$ cat config.mk
export PLATFORM = ihp-sg13g2
export DESIGN_NAME = time_of_day_counter_flat
export DESIGN_NICKNAME = d
export VERILOG_FILES = /design/src/rtl/time_of_day_counter_if.sv /design/src/rtl/time_of_day_counter.sv /design/src/flat_wrapper.sv
export SDC_FILE = /design/constraint.sdc
export NUM_CORES = 1
export LEC_CHECK = 0
export ABC_AREA = 1
export BUFFER_PORTS_ARGS = -buffer_cell sg13g2_buf_2
export CAP_MARGIN = 20
export CORE_MARGIN = 35
export CORE_UTILIZATION = 52
export DETAILED_ROUTE_END_ITERATION = 7
export PLACE_DENSITY = 0.82
export SYNTH_ARGS = -nofsm -noshare
export SYNTH_HDL_FRONTEND = slang
export SYNTH_SLANG_ARGS = --single-unit
$ cat constraint.sdc
create_clock -name CLK -period 1.7 [get_ports CLK]
set_clock_uncertainty 0.1 [all_clocks]
set_input_delay 0.51 -clock CLK [delete_from_list [all_inputs] [get_ports CLK]]
set_output_delay 0.51 -clock CLK [all_outputs]
set_load 0.05 [all_outputs]
$ cat src/rtl/time_of_day_counter_if.sv
// Bus bundle for time_of_day_counter: control inputs, time outputs, strobes.
// master drives EN/LOAD*/ALARM*; slave (the counter) drives time and strobes.
interface time_of_day_counter_if;
    logic       EN;
    logic       LOAD;
    logic [4:0] LOAD_HOUR;
    logic [5:0] LOAD_MIN;
    logic [5:0] LOAD_SEC;
    logic       ALARM_EN;
    logic [4:0] ALARM_HOUR;
    logic [5:0] ALARM_MIN;
    logic [5:0] SECOND;
    logic [5:0] MINUTE;
    logic [4:0] HOUR;
    logic       PM;
    logic       SEC_TICK;
    logic       MIN_TICK;
    logic       HOUR_TICK;
    logic       DAY_TICK;
    logic       ALARM;
    logic       LOAD_ERR;

    modport master (
        output EN, LOAD, LOAD_HOUR, LOAD_MIN, LOAD_SEC,
        output ALARM_EN, ALARM_HOUR, ALARM_MIN,
        input  SECOND, MINUTE, HOUR, PM,
        input  SEC_TICK, MIN_TICK, HOUR_TICK, DAY_TICK, ALARM, LOAD_ERR
    );

    modport slave (
        input  EN, LOAD, LOAD_HOUR, LOAD_MIN, LOAD_SEC,
        input  ALARM_EN, ALARM_HOUR, ALARM_MIN,
        output SECOND, MINUTE, HOUR, PM,
        output SEC_TICK, MIN_TICK, HOUR_TICK, DAY_TICK, ALARM, LOAD_ERR
    );
endinterface

$ cat src/rtl/time_of_day_counter.sv
// Single-clock hh:mm:ss counter with prescaler, 12/24h display, load, alarm.
// Ports: CLK, RST (async high), bus (slave modport of time_of_day_counter_if).
module time_of_day_counter #(
    parameter int CLK_DIV  = 1,
    parameter bit MODE_12H = 1'b0
) (
    input  logic                   CLK,
    input  logic                   RST,
    time_of_day_counter_if.slave   bus
);

    logic [5:0] sec, min;
    logic [4:0] h24;
    logic [5:0] nxt_sec, nxt_min;
    logic [4:0] nxt_h24;
    logic       sec_wrap, min_wrap, hour_wrap;
    logic       tick;
    logic       fields_ok, load_ok;
    logic       sec_tick, min_tick, hour_tick, day_tick;
    logic       alarm, load_err;

    assign fields_ok = (bus.LOAD_HOUR <= 5'd23) &&
                       (bus.LOAD_MIN  <= 6'd59) &&
                       (bus.LOAD_SEC  <= 6'd59);
    assign load_ok   = bus.LOAD && fields_ok;

    generate
        if (CLK_DIV == 1) begin : g_nopre
            assign tick = bus.EN;
        end else begin : g_pre
            localparam int PW = $clog2(CLK_DIV);
            localparam logic [PW-1:0] LAST = PW'(CLK_DIV - 1);
            logic [PW-1:0] pre;

            always_ff @(posedge CLK or posedge RST) begin
                if (RST) begin
                    pre <= '0;
                end else if (load_ok) begin
                    pre <= '0;
                end else if (bus.EN) begin
                    pre <= (pre == LAST) ? '0 : pre + 1'b1;
                end
            end

            assign tick = bus.EN && (pre == LAST);
        end
    endgenerate

    // Next time on a tick; the alarm compares against this, not the
    // current time, so it fires on the edge where the match first appears.
    always_comb begin
        sec_wrap  = (sec == 6'd59);
        min_wrap  = sec_wrap && (min == 6'd59);
        hour_wrap = min_wrap && (h24 == 5'd23);
        nxt_sec   = sec_wrap ? 6'd0 : sec + 6'd1;
        nxt_min   = min;
        nxt_h24   = h24;
        if (sec_wrap) begin
            nxt_min = (min == 6'd59) ? 6'd0 : min + 6'd1;
        end
        if (min_wrap) begin
            nxt_h24 = (h24 == 5'd23) ? 5'd0 : h24 + 5'd1;
        end
    end

    always_ff @(posedge CLK or posedge RST) begin
        if (RST) begin
            sec       <= '0;
            min       <= '0;
            h24       <= '0;
            sec_tick  <= 1'b0;
            min_tick  <= 1'b0;
            hour_tick <= 1'b0;
            day_tick  <= 1'b0;
            alarm     <= 1'b0;
            load_err  <= 1'b0;
        end else begin
            sec_tick  <= 1'b0;
            min_tick  <= 1'b0;
            hour_tick <= 1'b0;
            day_tick  <= 1'b0;
            alarm     <= 1'b0;
            load_err  <= bus.LOAD && !fields_ok;
            if (load_ok) begin
                sec <= bus.LOAD_SEC;
                min <= bus.LOAD_MIN;
                h24 <= bus.LOAD_HOUR;
            end else if (tick) begin
                sec       <= nxt_sec;
                min       <= nxt_min;
                h24       <= nxt_h24;
                sec_tick  <= 1'b1;
                min_tick  <= sec_wrap;
                hour_tick <= min_wrap;
                day_tick  <= hour_wrap;
                // nxt_* are always in range, so bad alarm values never hit
                alarm     <= bus.ALARM_EN &&
                             (nxt_sec == 6'd0) &&
                             (nxt_min == bus.ALARM_MIN) &&
                             (nxt_h24 == bus.ALARM_HOUR);
            end
        end
    end

    logic [4:0] hour_disp;

    always_comb begin
        hour_disp = h24;
        if (MODE_12H) begin
            if (h24 == 5'd0) begin
                hour_disp = 5'd12;
            end else if (h24 > 5'd12) begin
                hour_disp = h24 - 5'd12;
            end
        end
    end

    assign bus.SECOND    = sec;
    assign bus.MINUTE    = min;
    assign bus.HOUR      = hour_disp;
    assign bus.PM        = (h24 >= 5'd12);
    assign bus.SEC_TICK  = sec_tick;
    assign bus.MIN_TICK  = min_tick;
    assign bus.HOUR_TICK = hour_tick;
    assign bus.DAY_TICK  = day_tick;
    assign bus.ALARM     = alarm;
    assign bus.LOAD_ERR  = load_err;

endmodule

$ cat src/flat_wrapper.sv
// flat-port wrapper written by rule: the top's interface ports become plain ports
module time_of_day_counter_flat 
#(
    parameter int CLK_DIV  = 1,
    parameter bit MODE_12H = 1'b0
)
  (CLK, RST, bus_EN, bus_LOAD, bus_LOAD_HOUR, bus_LOAD_MIN, bus_LOAD_SEC, bus_ALARM_EN, bus_ALARM_HOUR, bus_ALARM_MIN, bus_SECOND, bus_MINUTE, bus_HOUR, bus_PM, bus_SEC_TICK, bus_MIN_TICK, bus_HOUR_TICK, bus_DAY_TICK, bus_ALARM, bus_LOAD_ERR);
  time_of_day_counter_if bus_i ();
  input  logic CLK;
  input  logic RST;
  input wire logic [$bits(bus_i.EN)-1:0] bus_EN;
  input wire logic [$bits(bus_i.LOAD)-1:0] bus_LOAD;
  input wire logic [$bits(bus_i.LOAD_HOUR)-1:0] bus_LOAD_HOUR;
  input wire logic [$bits(bus_i.LOAD_MIN)-1:0] bus_LOAD_MIN;
  input wire logic [$bits(bus_i.LOAD_SEC)-1:0] bus_LOAD_SEC;
  input wire logic [$bits(bus_i.ALARM_EN)-1:0] bus_ALARM_EN;
  input wire logic [$bits(bus_i.ALARM_HOUR)-1:0] bus_ALARM_HOUR;
  input wire logic [$bits(bus_i.ALARM_MIN)-1:0] bus_ALARM_MIN;
  output wire logic [$bits(bus_i.SECOND)-1:0] bus_SECOND;
  output wire logic [$bits(bus_i.MINUTE)-1:0] bus_MINUTE;
  output wire logic [$bits(bus_i.HOUR)-1:0] bus_HOUR;
  output wire logic [$bits(bus_i.PM)-1:0] bus_PM;
  output wire logic [$bits(bus_i.SEC_TICK)-1:0] bus_SEC_TICK;
  output wire logic [$bits(bus_i.MIN_TICK)-1:0] bus_MIN_TICK;
  output wire logic [$bits(bus_i.HOUR_TICK)-1:0] bus_HOUR_TICK;
  output wire logic [$bits(bus_i.DAY_TICK)-1:0] bus_DAY_TICK;
  output wire logic [$bits(bus_i.ALARM)-1:0] bus_ALARM;
  output wire logic [$bits(bus_i.LOAD_ERR)-1:0] bus_LOAD_ERR;
  assign bus_i.EN = bus_EN;
  assign bus_i.LOAD = bus_LOAD;
  assign bus_i.LOAD_HOUR = bus_LOAD_HOUR;
  assign bus_i.LOAD_MIN = bus_LOAD_MIN;
  assign bus_i.LOAD_SEC = bus_LOAD_SEC;
  assign bus_i.ALARM_EN = bus_ALARM_EN;
  assign bus_i.ALARM_HOUR = bus_ALARM_HOUR;
  assign bus_i.ALARM_MIN = bus_ALARM_MIN;
  assign bus_SECOND = bus_i.SECOND;
  assign bus_MINUTE = bus_i.MINUTE;
  assign bus_HOUR = bus_i.HOUR;
  assign bus_PM = bus_i.PM;
  assign bus_SEC_TICK = bus_i.SEC_TICK;
  assign bus_MIN_TICK = bus_i.MIN_TICK;
  assign bus_HOUR_TICK = bus_i.HOUR_TICK;
  assign bus_DAY_TICK = bus_i.DAY_TICK;
  assign bus_ALARM = bus_i.ALARM;
  assign bus_LOAD_ERR = bus_i.LOAD_ERR;
  time_of_day_counter #(.CLK_DIV(CLK_DIV), .MODE_12H(MODE_12H)) u_core (.CLK(CLK), .RST(RST), .bus(bus_i));
endmodule
# == Yosys cells after proc, flatten, opt, wreduce, memory -nomap -nowiden ==
# Index checks and enable logic that the tools add are counted.
# word_totals
ff_bits,23
# op_classes
n_eq_ne,5
n_mux,21
addsub,3
n_lt_le_gt_ge,4
reduce_logical,12
# ops
op,count
two-way mux 6 bit,7
two-way mux 5 bit,4
"adder 6 x 1 -> 6 bit, second input constant",2
"equality test 6 bit, second input constant",2
"less-or-equal comparator 6 bit, second input constant",2
two-way mux 1 bit,10
logical AND 1 bit,9
equality test 6 bit,1
logical NOT 6 bit,1
"adder 5 x 1 -> 5 bit, second input constant",1
equality test 5 bit,1
"equality test 5 bit, second input constant",1
">= comparator 5 x 4 -> 1 bit, second input constant",1
"less-or-equal comparator 5 bit, second input constant",1
nonzero test 2 bit,1
logical NOT 1 bit,1

# == Logic depth before layout (Yosys ltp) ==
# Gate-level depths: netlist of run 1.
# depth
ltp_word,8
depth_mapped,14

# == Worst setup path before layout of run 1 ==
# OpenSTA, ideal clock, no wires.
# synth_timing
kind,flip-flop to flip-flop
from,register u_core.sec[0] (netlist: u_core.bus.SECOND[0])
to,register u_core.alarm (netlist: u_core.bus.ALARM)
path_slack_ns,0.113
arrival_time_ns,1.366
stages_incl_launch_ff,15
period_less_slack_ns,1.587
setup_ns,0.121
path_cell_list,dfrbpq_1 -> nand2_2 -> nor2_2 -> nand3_1 -> nor2_2 -> nand2_2 -> nor2_2 -> nand2_2 -> nand2_2 -> nand2_2 -> nand2_2 -> nand2b_2 -> nand2_1 -> nand3_1 -> nor2b_1
# synth_via
elab_chain_cells,8
elab_cells_between_ends,14
# synth_lines
item,line,rtl
"start, declared",time_of_day_counter.sv:12,"logic [5:0] sec, min;"
"start signal, assigned",time_of_day_counter.sv:85,sec <= bus.LOAD_SEC;
"start signal, assigned",time_of_day_counter.sv:89,sec <= nxt_sec;
adder 6 x 1 -> 6 bit / equality test 6 bit (equally long branches),"time_of_day_counter.sv:55, time_of_day_counter.sv:52",
two-way mux 6 bit,time_of_day_counter.sv:55,nxt_sec = sec_wrap ? 6'd0 : sec + 6'd1;
logical NOT 6 bit,time_of_day_counter.sv:98,(nxt_sec == 6'd0) &&
logical AND 1 bit,time_of_day_counter.sv:97,alarm <= bus.ALARM_EN &&
logical AND 1 bit,time_of_day_counter.sv:98,
logical AND 1 bit (*),time_of_day_counter.sv:99,(nxt_min == bus.ALARM_MIN) &&
two-way mux 1 bit (*),time_of_day_counter.sv:88,end else if (tick) begin
two-way mux 1 bit (*),time_of_day_counter.sv:84,if (load_ok) begin
"end signal, assigned",time_of_day_counter.sv:97,
"end, declared",time_of_day_counter.sv:20,"logic alarm, load_err;"
# Mark *: on every way between the ends. The rest lies on a longest branch, timed or not.
# A chain may end at the register's enable or synchronous reset.

# == Final worst setup path of run 1 ==
# layout_timing
from,register u_core.sec[1] (netlist: u_core.bus.SECOND[1])
to,register u_core.alarm (netlist: u_core.bus.ALARM)
# The elaborated chain is that of the path after synthesis.

==> results of run 1 <==
layer usage:
metal / vias up / GRT usage / part of all wire
Metal1: 913 / - / -
Metal2: 736 / 0.113 / 0.53
Metal3: 37 / 0.0749 / 0.44
Metal4: 0 / 0 / 0.028
Metal5: - / 0 / 0
synthesized netlist by cell type:
cell	count	share of area
sg13g2_and2_1	2	0.0064
sg13g2_dfrbpq_1	23	0.40
sg13g2_nand2_1	59	0.15
sg13g2_nor2b_1	5	0.016
sg13g2_o21ai_1	9	0.029
sg13g2_inv_1	16	0.031
sg13g2_buf_1	3	0.0076
sg13g2_nor3_2	1	0.0057
sg13g2_xnor2_1	4	0.020
sg13g2_nand4_1	1	0.0038
sg13g2_nor2_2	8	0.031
sg13g2_nand2b_1	9	0.029
sg13g2_or2_1	1	0.0032
sg13g2_nand3_1	32	0.10
sg13g2_a21oi_1	5	0.016
sg13g2_nor3_1	3	0.0095
sg13g2_a22oi_1	6	0.023
sg13g2_nand2_2	14	0.053
sg13g2_nor4_2	1	0.0076
sg13g2_inv_2	2	0.0051
sg13g2_nand2b_2	2	0.010
sg13g2_xor2_1	1	0.0051
sg13g2_nor2b_2	1	0.0045
sg13g2_nor2_1	13	0.033
sg13g2_inv_4	1	0.0038
critical path, delay by kind of cell (launching register included):
family           cells  cell delay (ns)
AND/OR/NAND/NOR     13             1.12
flip-flops           1             0.26
layout by cell type (no fill, tap or decap):
master,synthesis,routed
sg13g2_nand2_1,59,59
sg13g2_nand2b_1,9,9
sg13g2_nand2_2,14,14
sg13g2_o21ai_1,9,9
sg13g2_nand2b_2,2,2
sg13g2_nand3_1,32,32
sg13g2_buf_2,0,59
sg13g2_xor2_1,1,1
sg13g2_inv_4,1,1
sg13g2_nor2b_1,5,5
sg13g2_inv_1,16,17
sg13g2_nor3_2,1,1
sg13g2_nor2_1,13,13
sg13g2_nand4_1,1,1
sg13g2_dfrbpq_1,23,23
sg13g2_nor2_2,8,8
sg13g2_a22oi_1,6,6
sg13g2_buf_1,3,25
sg13g2_xnor2_1,4,4
sg13g2_a21oi_1,5,5
sg13g2_inv_2,2,2
sg13g2_nor2b_2,1,1
sg13g2_and2_1,2,2
sg13g2_or2_1,1,1
sg13g2_nor4_2,1,1
sg13g2_buf_4,0,5
sg13g2_nor3_1,3,3
cells by family (layout without fill, tap and decap cells):
family | count (synthesis) | count (layout) | share of synthesized area
buffers and inverters | 22 | 109 | 0.0471
AOI/OAI and AO/OA | 20 | 20 | 0.0674
and+or+nand+nor | 152 | 152 | 0.465
DFF | 23 | 23 | 0.395
xor gates and xnor gates | 5 | 5 | 0.0255
final timing paths:
check	slack [ns]	endpoint	startpoint
setup reg to reg	0.12	u_core.bus.ALARM	u_core.bus.SECOND[1]
max in group asynchronous	0.60	u_core.bus.ALARM	RST
hold reg to reg	0.21	u_core.bus.DAY_TICK	u_core.bus.HOUR[3]
min in group asynchronous	0.59	u_core.bus.LOAD_ERR	RST
setup / recovery	0.12	u_core.bus.ALARM	u_core.bus.SECOND[1]
hold / removal	0.21	u_core.bus.DAY_TICK	u_core.bus.HOUR[3]
power breakdown:
group,total (mW),internal [mW],switching [mW]
registers,0.868,0.812,0.0561
clock network,0.226,0.110,0.116
logic,0.443,0.153,0.290
total,1.54,1.07,0.462
registers in the layout, indices dropped and copies added, names as in the netlist:
signal and flops:
u_core.bus.LOAD_ERR 1, u_core.bus.HOUR 5, u_core.bus.SEC_TICK 1, u_core.bus.ALARM 1, u_core.bus.MIN_TICK 1, u_core.bus.SECOND 6, u_core.bus.HOUR_TICK 1, u_core.bus.MINUTE 6
u_core.bus.DAY_TICK 1
cell type report:
type | instances | share of cell area
Timing Repair Buffer | 84 | 0.198
Multi-Input combinational cell | 177 | 0.439
Clock inverter | 1 | 0.00150
Sequential cell | 23 | 0.311
Clock buffer | 5 | 0.0200
Inverter | 19 | 0.0310
stage by stage:
| step | setup WS (ns) | power (mW) | TNS, ns |
|---|---|---|---|
| after floorplan | 0.113 | 1.17 | 0 |
| after global placement | 0.110 | 1.32 | 0 |
| after detailed placement | 0.0366 | 1.32 | 0 |
| after CTS | 0.0861 | 1.55 | 0 |
| after global routing | -0.0242 | 1.61 | -0.0242 |
| final | 0.118 | 1.54 | 0 |
==> results.env, run 1 <==
ANTENNA_FOUND_INITIAL=0
ANTENNA_DIODE_INSTANCE_COUNT=0
DIE_H_UM=144
PORTBUFFERS=56
CRITICAL_PATH_ARRIVAL_NS=1.55
RUN_STATUS='complete, no violations'
SYNTHESIS.AREA_PER_INSTANCE_UM2=12.8
TIMING.FINAL.CRIT_PERIOD_NS=1.58
ROUTE.FINAL.WIRE_LENGTH_MM=7.47
SEQ_AREA_FRAC_SYNTH=0.395
FINAL_DESIGN_AREA_NO_FILL_MM2=0.00362
TIMING_WORST_SETUP_PATH_TYPE='flip-flop to flip-flop'
TIMING.HOLD.WORST_PATH_DEPTH=1
OVERFLOW=0
SLEW_HEADROOM=0.903
CRITICAL_PATH.SLOWEST_CELL='sg13g2_dfrbpq_1'
FIN_WORST_HOLD_SLACK_NS=0.212
YOSYSWARNINGCOUNT=1
FILLERS=282
SETUP.WORST_PATH.END_CLASS='flip-flop'
SYNTH_CELL_TYPE_COUNT=25
VIAS_IN_THE_FIRST_GLOBAL_ROUTE=1643
CP_STARTPOINT_KIND='flip-flop'
POWER_PER_CELL_AREA_mW_PER_MM2=424
TRITONCTS='done'
GROWTH_OF_DESIGN_AREA_FROM_SYNTHESIS_TO_FINISH_PCT=27.1
PLACED_CELL_AREA_MM2=0.00347
NETS=343
FLOORPLAN.INITIALDENSITY=0.567
ROUTE.DETAILED.WL_PER_INST_UM=24.2
MULTI_INPUT_COMB_AREA_MM2=0.00159
REQUIRED_TIME_AT_THE_WORST_SLACK_ENDPOINT_NS=1.67
PATH_COMMON_CELL='sg13g2_nand2_1'
CPPEAKSTAGEDELAY_NS=0.26
IO-PIN-COUNT=57
CLKSLEWWORSTSETUPHOLDPATHS_NS=0.05
DETAILROUTE.WIRELENGTH.METAL4_UM=207
DIE_AREA_MM2=0.0207
POST-CTS-SETUP-BUFFER-COUNT=0
DETAIL_ROUTE.ITER0.VIOLATIONS=56
ROUTE.LAYER.METAL2.WL_MM=3.99
PLACE.GP.CONGESTION=0.514
REG2REGPATHDEPTH=13
PLACED_CELLS_INCL_TAPS=293
WL_METAL3_MM=3.28
INSTANCES_NO_FILL=309
PLACEMENTROWS=18
FINAL_ANTENNA_NET_COUNT=0
CTS_ROOT_BUF='sg13g2_buf_4'
SLEW_WORST_PIN_NS=0.242
FINALHOLDVIOLCOUNT=0
CORE-AREA_MM2=0.00503
FINALSETUPVIOLATIONS=0
MIN-DELAY-PATH-CLASS='flip-flop to flip-flop'
FINAL_LAYOUT_SIZE_SUFFIX_GT1_FRAC=0.304
HTREE_LEVELS=2
POST-ROUTE-PERIOD-UTIL=0.930
LARGEST_FANOUT_OF_ANY_NET_ON_THE_CRITICAL_PATH=6
SYNTH_NETS=255
POST_SYNTH_INSTANCE_AREA_MM2=0.00285
SYNTH-SEQ-CELLS=23
VIAS_PER_CELL=5.46
FINAL-MAX-SLEW-VIOLATION-COUNT=0
PLACE_HPWL_MM=6.26
MAX_CLOCK_FREQ_MHz=632
CTS_MADE_BUFFERS=5
CTSHOLDBUFFERS=0
GLOBAL_ROUTE.USAGE.TOTAL=0.0459
NUMBER_OF_MAX_FANOUT_VIOLATIONS_IN_THE_FINAL_REPORT=0
CAP_VIOL_MAX_COUNT=0
DETAIL_ROUTE.DRC_VIOLATIONS=0
DETAIL_ROUTE.FIRST_PASS.ITERATIONS=4
GRT_START_MAX_NET_PINS=9
VDD.IR_DROP.WORST_V=0.00347
POST_CTS_RESIZED=0
FP.DIEW_UM=144
CLK-INSERTION-DELAY-LATE_NS=0.19
TOTAL_LEAKAGE_POWER_nW=102
AREA.SEQUENTIAL_MM2=0.00113
POSTSYNTHCELLCOUNT=222
CTS.SINK_COUNT=23
ROUTE.VIAS.TOTAL=1686
CTS_BUFFER_DEPTH=2
UTILIZATION=0.720
PATH_CELLS='nand2_2, nor2_2, nand3_1, nor2_2, nand2_2, nand2_1, nand2_1, nor2_1, nor2b_1, nor3_2, nand2_1, nor2_1, nor2b_1'
TAP-CELL-COUNT=0
FIRST_PASS_GRT_WIRE_LENGTH_MM=11.0
Power figures use the tool's default switching activity.
==> inputs of run 2 (changes only) <==
ABC_AREA = default   (was 1)
CORE_ASPECT_RATIO = 0.7   (was default)
CORE_UTILIZATION = 53   (was 52)
==> run 2 against run 1 <==
  * First-iteration DRC count is 120% higher
  * Flip-flop and latch count did not move
  * Routed wire length rose by 6.4%
  * Synthesized area rose by 8.0%
  * Utilization decreased by 2.8 points
  * Combinational power up 26%
  * Global-route usage rose by 0.35 points
  * Synthesized cell count up 0.90%
  * Critical path depth is 5 lower
  * Clock-buffer cell count increased by 1
  * Total power rose by 9.2%
  * Critical endpoint unchanged
  * Largest power group unchanged
  * Highest routed layer unchanged
==> results.env, run 2 <==
SYNTHESIS.AREA_PER_INSTANCE_UM2=13.7  # +7.1%
SYNTH_CELL_TYPE_COUNT=30  # +20%
TIMING_WORST_SETUP_PATH_TYPE='flip-flop to flip-flop'
SYNTH-SEQ-CELLS=23  # unchanged
SETUP_WS_NS=0.113  # -0.00491 ns
CTS_ROOT_BUF='sg13g2_buf_4'
NETS=340  # -0.87%
MIN-DELAY-PATH-CLASS='flip-flop to flip-flop'
CAP_VIOL_MAX_COUNT=0  # unchanged
SYNTH_LARGEST_TYPE_AREA_FRACTION=0.366  # -0.0294
ROUTE.FINAL.WIRE_LENGTH_MM=7.95  # +6.4%
POWER.SHARE.SEQUENTIAL=0.524  # -0.041
CLK-INSERTION-DELAY-LATE_NS=0.19  # about the same
SYNTH_NETS=257  # +0.78%
ANTENNA_DIODE_INSTANCE_COUNT=0  # unchanged
VDD.IR_DROP.WORST_V=0.00482  # +39%
GRT_START_MAX_NET_PINS=9  # unchanged
SLEW_WORST_PIN_NS=0.242  # -0.000956 ns
FINALSETUPVIOLATIONS=0  # unchanged
FIRST_PASS_GRT_WIRE_LENGTH_MM=12.1  # +10%
RSZ0062_AT_GRT='no'
DETAILROUTE.WIRELENGTH.METAL4_UM=129  # -38%
DETAIL_ROUTE.DRC_VIOLATIONS=0  # unchanged
SWITCHING_SHARE=0.326  # +0.0253
ANTENNA_FOUND_INITIAL=0  # unchanged
GLOBAL_ROUTE.USAGE.TOTAL=0.0494  # +0.00351
FLOORPLAN.INITIALDENSITY=0.561  # -0.00556
SLEW_HEADROOM=0.904  # about the same
FINAL_ANTENNA_NET_COUNT=0  # unchanged
SYNTH.AREA.TOP_CELLS='sg13g2_dfrbpq_1 37%, sg13g2_a21oi_1 7.4%, sg13g2_nor2_1 5.9%'
PRECTSSETUPSLACK_NS=0.0956  # +0.0590 ns
VIAS_PER_CELL=5.87  # +7.6%
VIAS_IN_THE_FIRST_GLOBAL_ROUTE=1835  # +12%
FINAL_LAYOUT_SIZE_SUFFIX_GT1_FRAC=0.231  # -0.0729
NUMBER_OF_MAX_FANOUT_VIOLATIONS_IN_THE_FINAL_REPORT=0  # unchanged
HTREE_LEVELS=2  # unchanged
MAX_CLOCK_FREQ_MHz=630  # -0.31%
PLACE_HPWL_MM=6.86  # +9.6%
DETAIL_ROUTE.ITER0.VIOLATIONS=124  # +120%
POSTSYNTHCELLCOUNT=224  # +0.90%
INTERNAL_POWER_mW=1.13  # +5.2%
REQUIRED_TIME_AT_THE_WORST_SLACK_ENDPOINT_NS=1.68  # about the same
CRITICAL_PATH_ARRIVAL_NS=1.57  # +0.02 ns
CTS_MADE_BUFFERS=5  # unchanged
GROWTH_OF_DESIGN_AREA_FROM_SYNTHESIS_TO_FINISH_PCT=23.4
CTSHOLDBUFFERS=0  # unchanged
SWITCHING_POWER_mW=0.547  # +18%
ROUTE.DETAILED.WL_PER_INST_UM=25.9  # +7.1%
LARGEST_FANOUT_OF_ANY_NET_ON_THE_CRITICAL_PATH=8  # +2
TRITONCTS='done'
POWER_PER_CELL_AREA_mW_PER_MM2=442  # +4.1%
CTS.SINK_COUNT=23  # unchanged
RUN_STATUS='complete, no violations'
CLKSLEWWORSTSETUPHOLDPATHS_NS=0.05  # about the same
CP_STARTPOINT_KIND='flip-flop'
FINALHOLDVIOLCOUNT=0  # unchanged
INSTANCES_NO_FILL=307  # -0.65%
ROUTE.VIAS.TOTAL=1803  # +6.9%
DETAIL_ROUTE.FIRST_PASS.ITERATIONS=4  # unchanged
POST_SYNTH_INSTANCE_AREA_MM2=0.00308  # +8.0%
OVERFLOW=0  # unchanged
PORTBUFFERS=56  # unchanged
WL_METAL3_MM=3.95  # +20%
POST-ROUTE-PERIOD-UTIL=0.933  # +0.00289
FILLERS=280  # -0.71%
FINAL-MAX-SLEW-VIOLATION-COUNT=0  # unchanged
YOSYSWARNINGCOUNT=1  # unchanged
PWR-SHARE-CLK=0.144  # -0.003
TOTAL_LEAKAGE_POWER_nW=124  # +22%
TIMING.FINAL.CRIT_PERIOD_NS=1.59  # +0.00491 ns
COMMONEST_CELLS_AFTER_ROUTING_FILL_AND_TAPS_ASIDE='57 x sg13g2_buf_2, 29 x sg13g2_buf_1, 25 x sg13g2_nor2_1, 25 x sg13g2_a21oi_1, 19 x sg13g2_dfrbpq_1'
FP.DIEW_UM=161  # +12%
PLACED_CELLS_INCL_TAPS=300  # +2.4%
TAP-CELL-COUNT=0  # unchanged
IO-PIN-COUNT=57  # unchanged
DIE_AREA_MM2=0.0216  # +3.9%
SEQ_AREA_FRAC_SYNTH=0.366  # -0.0294
ROUTE.LAYER.METAL2.WL_MM=3.87  # -2.9%
CORE-AREA_MM2=0.00549  # +9.1%
MOSTFREQUENTLAYOUTCELL='sg13g2_buf_2'
SYNTH_TOP_FLOP_CELL='sg13g2_dfrbpq_1'
SYNTH_COMMON_CELLS='25 x sg13g2_a21oi_1, 25 x sg13g2_nor2_1, 23 x sg13g2_dfrbpq_1'
SETUP-TNS-FINAL_NS=0  # unchanged
SETUP.WORST_PATH.END_CLASS='flip-flop'
PLACEMENTROWS=16  # -2
CTS_BUFFER_DEPTH=2  # unchanged
PLACE.GP.CONGESTION=0.539  # +5.0%
DIE_H_UM=134  # -7.1%
POST_SYNTHESIS_CELL_TYPE_WITH_THE_LARGEST_COMBINED_AREA='sg13g2_dfrbpq_1'
COMB_POWER_SHARE=0.332  # +0.044
-- run 2: cell count changes after synthesis, moves of 8 or more --
cell / previous run / this run
sg13g2_nand2_1: 59 / 19
sg13g2_nand3_1: 32 / 10
sg13g2_a21oi_1: 5 / 25
sg13g2_nand2_2: 14 / 0
sg13g2_nor2_1: 13 / 25
sg13g2_mux2_1: 0 / 9
sg13g2_o21ai_1: 9 / 18
sg13g2_nor2_2: 8 / 0
sg13g2_nor4_1: 0 / 8
-- run 2: worst max-delay path: stages (launching register included) --
cell and delay (ns):
sg13g2_dfrbpq_2 0.21, sg13g2_nand4_1 0.18, sg13g2_nor3_2 0.13, sg13g2_buf_2 0.14, sg13g2_buf_1 0.14, sg13g2_mux2_2 0.21, sg13g2_a22oi_1 0.08, sg13g2_and4_1 0.16
sg13g2_and4_1 0.13
-- run 2: what timing repair did --
item / in CTS / in global routing
gates resized for setup: 0 / 1
setup endpoints to repair: 0 / 1
setup buffers: 0 / 0
endpoints found under the hold margin: 0 / 0
-- run 2: power groups by stage --
stage | clock, mW | combinational, mW | sequential [mW]
after floorplan | 0 | 0.237 | 1.02
after global placement | 0 | 0.551 | 0.884
after detailed placement | 0 | 0.559 | 0.887
after CTS | 0.246 | 0.561 | 0.878
after global routing | 0.269 | 0.604 | 0.886
final | 0.242 | 0.557 | 0.879
-- run 2: cell type report --
| class | count | area, µm² | area share |
|---|---|---|---|
| Multi-Input combinational cell | 177 | 1780 | 0.468 |
| Sequential cell | 23 | 1130 | 0.298 |
| Timing Repair Buffer | 85 | 720 | 0.190 |
| Inverter | 15 | 81.6 | 0.0215 |
| Clock buffer | 6 | 79.8 | 0.0210 |
| Clock inverter | 1 | 5.44 | 0.00143 |
-- run 2: through the flow --
step                utilization  instance area (µm²)  hold slack [ns]  power (mW)
floorplan                     -                 3090            0.325        1.26
global placement          0.677                 3710            0.219        1.44
detailed placement        0.677                 3710            0.228        1.45
CTS                       0.692                 3800            0.243        1.69
global route              0.692                 3800            0.272        1.76
finish                    0.692                 3800            0.245        1.68
-- run 2: routing by layer --
metal | track usage | share of wire
Metal3 | 0.0894 | 0.50
Metal4 | 0 | 0.016
Metal5 | 0 | 0
Metal2 | 0.110 | 0.49
-- run 2: worst paths after layout --
check | end | cells past startpoint | from | slack, ns
worst min register to register | u_core.bus.DAY_TICK | 1 | u_core.bus.HOUR[3] | 0.25
worst max register to register | u_core.bus.ALARM | 8 | u_core.bus.SECOND[3] | 0.11
worst max-delay path | u_core.bus.ALARM | 8 | u_core.bus.SECOND[3] | 0.11
min in group asynchronous | u_core.bus.SECOND[4] | 2 | RST | 0.56
max in group asynchronous | u_core.bus.HOUR_TICK | 3 | RST | 0.63
worst min-delay path | u_core.bus.DAY_TICK | 1 | u_core.bus.HOUR[3] | 0.25
-- run 2: kinds of logic after synthesis --
family | share of synthesized area
mux | 0.0595
xor+xnor | 0.0566
flops | 0.366
compound gates | 0.143
buf+inv | 0.0583
simple gates | 0.316
==> inputs of run 3 (changes only) <==
CELL_PAD_IN_SITES_DETAIL_PLACEMENT = 1   (was default)
CELL_PAD_IN_SITES_GLOBAL_PLACEMENT = 2   (was default)
CORE_UTILIZATION = 32   (was 53)
RECOVER_POWER = 25   (was default)
SLEW_MARGIN = 15   (was default)
==> run 3 against run 2 <==
  * Flip-flop and latch count unchanged
  * Critical path depth down 1
  * Design area rose by 2.0%
  * Highest routed layer unchanged
  * Setup slack improved by 0.0030 ns
  * Largest power group unchanged
==> results.env, run 3 (synthesis gave the netlist of run 2 again) <==
DIE_H_UM=152  # +14%
IO-PIN-COUNT=57  # unchanged
ANTENNA_FOUND_INITIAL=0  # unchanged
TRITONCTS='done'
COMB_POWER_SHARE=0.343  # +0.011
PLACE_HPWL_MM=7.97  # +16%
SLEW_HEADROOM=0.905  # +0.00130
DETAIL_ROUTE.DRC_VIOLATIONS=0  # unchanged
CTS_MADE_BUFFERS=5  # unchanged
CP_STARTPOINT_KIND='flip-flop'
PATH_CELLS='nand4_1, buf_1, nor4_2, mux2_1, xor2_1, a221oi_1, and4_1'
ROUTE.VIAS.TOTAL=1859  # +3.1%
ROUTE.FINAL.WIRE_LENGTH_MM=9.44  # +19%
VIAS_PER_CELL=5.94  # +1.1%
TOTALPOWERFINAL_mW=1.72  # +2.5%
SETUP-TNS-FINAL_NS=0  # unchanged
CTSHOLDBUFFERS=0  # unchanged
MIN-DELAY-PATH-CLASS='flip-flop to flip-flop'
STARTPOINT_OF_THE_WORST_SLACK_REG_TO_REG_TIMING_PATH='u_core.bus.SECOND[0]'
ANTENNA_DIODE_INSTANCE_COUNT=0  # unchanged
SWITCHING_SHARE=0.334  # +0.00822
VDD.IR_DROP.WORST_V=0.00409  # -15%
INTERNAL_POWER_mW=1.14  # +1.2%
DETAIL_ROUTE.ITER0.VIOLATIONS=88  # -29%
OVERFLOW=0  # unchanged
CRIT_START='u_core.bus.SECOND[0]'
GRT_START_MAX_NET_PINS=9  # unchanged
DETAIL_ROUTE.FIRST_PASS.ITERATIONS=4  # unchanged
NETS=345  # +1.5%
CTS_BUFFER_DEPTH=2  # unchanged
CRITICAL_PATH_ARRIVAL_NS=1.57  # about the same
CPPEAKSTAGEDELAY_NS=0.23  # +0.02 ns
FINAL_ANTENNA_NET_COUNT=0  # unchanged
TIMING_WORST_SETUP_PATH_TYPE='flip-flop to flip-flop'
GLOBAL_ROUTE.USAGE.TOTAL=0.0433  # -0.00614
MAX_CLOCK_FREQ_MHz=631  # +0.19%
CAP_VIOL_MAX_COUNT=0  # unchanged
RUN_STATUS='complete, no violations'
WORST-PATH-BUF-INV=1  # -1
HTREE_LEVELS=2  # unchanged
MULTI_INPUT_COMB_AREA_MM2=0.00179  # +0.51%
PORTBUFFERS=56  # unchanged
TAP-CELL-COUNT=0  # unchanged
RSZ0062_AT_GRT='no'
FILLERS=668  # +140%
AREA.SEQUENTIAL_MM2=0.00113  # unchanged
FINAL_LAYOUT_SIZE_SUFFIX_GT1_FRAC=0.230  # -0.00124
FINALSETUPVIOLATIONS=0  # unchanged
TOTAL_LEAKAGE_POWER_nW=298  # +140%
CLKSLEWWORSTSETUPHOLDPATHS_NS=0.05  # about the same
WORSTHOLDSTART='u_core.bus.HOUR[3]'
POST-CTS-SETUP-BUFFER-COUNT=0  # unchanged
SLEW_WORST_PIN_NS=0.238  # -0.00326 ns
TIMING.FINAL.CRIT_PERIOD_NS=1.58  # -0.00296 ns
CLK-INSERTION-DELAY-LATE_NS=0.20  # about the same
MOSTFREQUENTLAYOUTCELL='sg13g2_buf_2'
CRITICAL_PATH.SLOWEST_CELL='sg13g2_dfrbpq_2'
GROWTH_OF_DESIGN_AREA_FROM_SYNTHESIS_TO_FINISH_PCT=25.8
POWER.SHARE.SEQUENTIAL=0.506  # -0.018
CTS.SINK_COUNT=23  # unchanged
VIAS_IN_THE_FIRST_GLOBAL_ROUTE=2038  # +11%
PWR-SHARE-CLK=0.151  # +0.007
SETUP.WORST_PATH.END_CLASS='flip-flop'
PLACE.GP.CONGESTION=0.529  # -1.9%
FP.DIEW_UM=187  # +16%
REQUIRED_TIME_AT_THE_WORST_SLACK_ENDPOINT_NS=1.69  # about the same
LARGEST_FANOUT_OF_ANY_NET_ON_THE_CRITICAL_PATH=6  # -2
POST-ROUTE-PERIOD-UTIL=0.932  # -0.00174
COMMONEST_CELLS_AFTER_ROUTING_FILL_AND_TAPS_ASIDE='56 x sg13g2_buf_2, 34 x sg13g2_buf_1, 25 x sg13g2_nor2_1, 25 x sg13g2_a21oi_1, 19 x sg13g2_dfrbpq_1'
CRITICAL-PATH-TOP-DELAY-FAMILY='simple AND/OR/NAND/NOR gates'
PLACEMENTROWS=20  # +4
ROUTE.DETAILED.WL_PER_INST_UM=30.2  # +16%
POST_CTS_RESIZED=0  # unchanged
NUMBER_OF_MAX_FANOUT_VIOLATIONS_IN_THE_FINAL_REPORT=0  # unchanged
DIE_AREA_MM2=0.0285  # +32%
FIRST_PASS_GRT_WIRE_LENGTH_MM=14.0  # +16%
FLOORPLAN.INITIALDENSITY=0.348  # -0.213
POWER_PER_CELL_AREA_mW_PER_MM2=444  # +0.51%
CORE-AREA_MM2=0.00885  # +61%
FINALHOLDVIOLCOUNT=0  # unchanged
CTS_ROOT_BUF='sg13g2_buf_4'
FINAL-MAX-SLEW-VIOLATION-COUNT=0  # unchanged
SWITCHING_POWER_mW=0.575  # +5.1%
==> run 3: through the flow <==
stage | instance area [µm²] | hold WS, ns | utilization | cells | setup slack (ns)
finish | 3870 | 0.241 | 0.438 | 313 | 0.116
floorplan | 3090 | 0.325 | - | 224 | 0.0126
global placement | 3770 | 0.235 | 0.425 | 305 | 0.0912
detailed placement | 3770 | 0.238 | 0.425 | 305 | 0.0174
CTS | 3860 | 0.253 | 0.436 | 313 | 0.0762
global route | 3870 | 0.271 | 0.438 | 313 | 0.00711
==> run 3: power groups by stage <==
stage               registers (mW)  logic (mW)  clock network (mW)
floorplan                     1.02       0.237                   0
global placement             0.879       0.585                   0
detailed placement           0.881       0.593                   0
CTS                          0.872       0.596               0.264
global route                 0.879       0.645               0.289
finish                       0.871       0.590               0.259
==> run 3: area by class of cell <==
cell class | count | area share
clock inverter | 1 | 0.00141
timing repair buffer | 90 | 0.201
inverter | 15 | 0.0211
clock buffer | 7 | 0.0225
sequential | 23 | 0.293
multi-input combinational | 177 | 0.461
==> run 3: layer usage <==
metal   part of all wire  routed length, µm  GRT usage  up-vias
Metal1                 -                  -          -      978
Metal2              0.46               4370     0.0877      873
Metal3              0.53               5030     0.0852        8
Metal4            0.0032                 30          0        0
Metal5                 0                  0          0        -
==> run 3: worst paths after layout <==
path                                       endpoint  slack (ns)  cells after the start
max in group asynchronous       u_core.bus.LOAD_ERR        0.63                      3
worst max register to register     u_core.bus.ALARM        0.12                      7
worst min-delay path            u_core.bus.DAY_TICK        0.24                      1
worst max-delay path               u_core.bus.ALARM        0.12                      7
worst min register to register  u_core.bus.DAY_TICK        0.24                      1
min in group asynchronous          u_core.bus.ALARM        0.59                      2
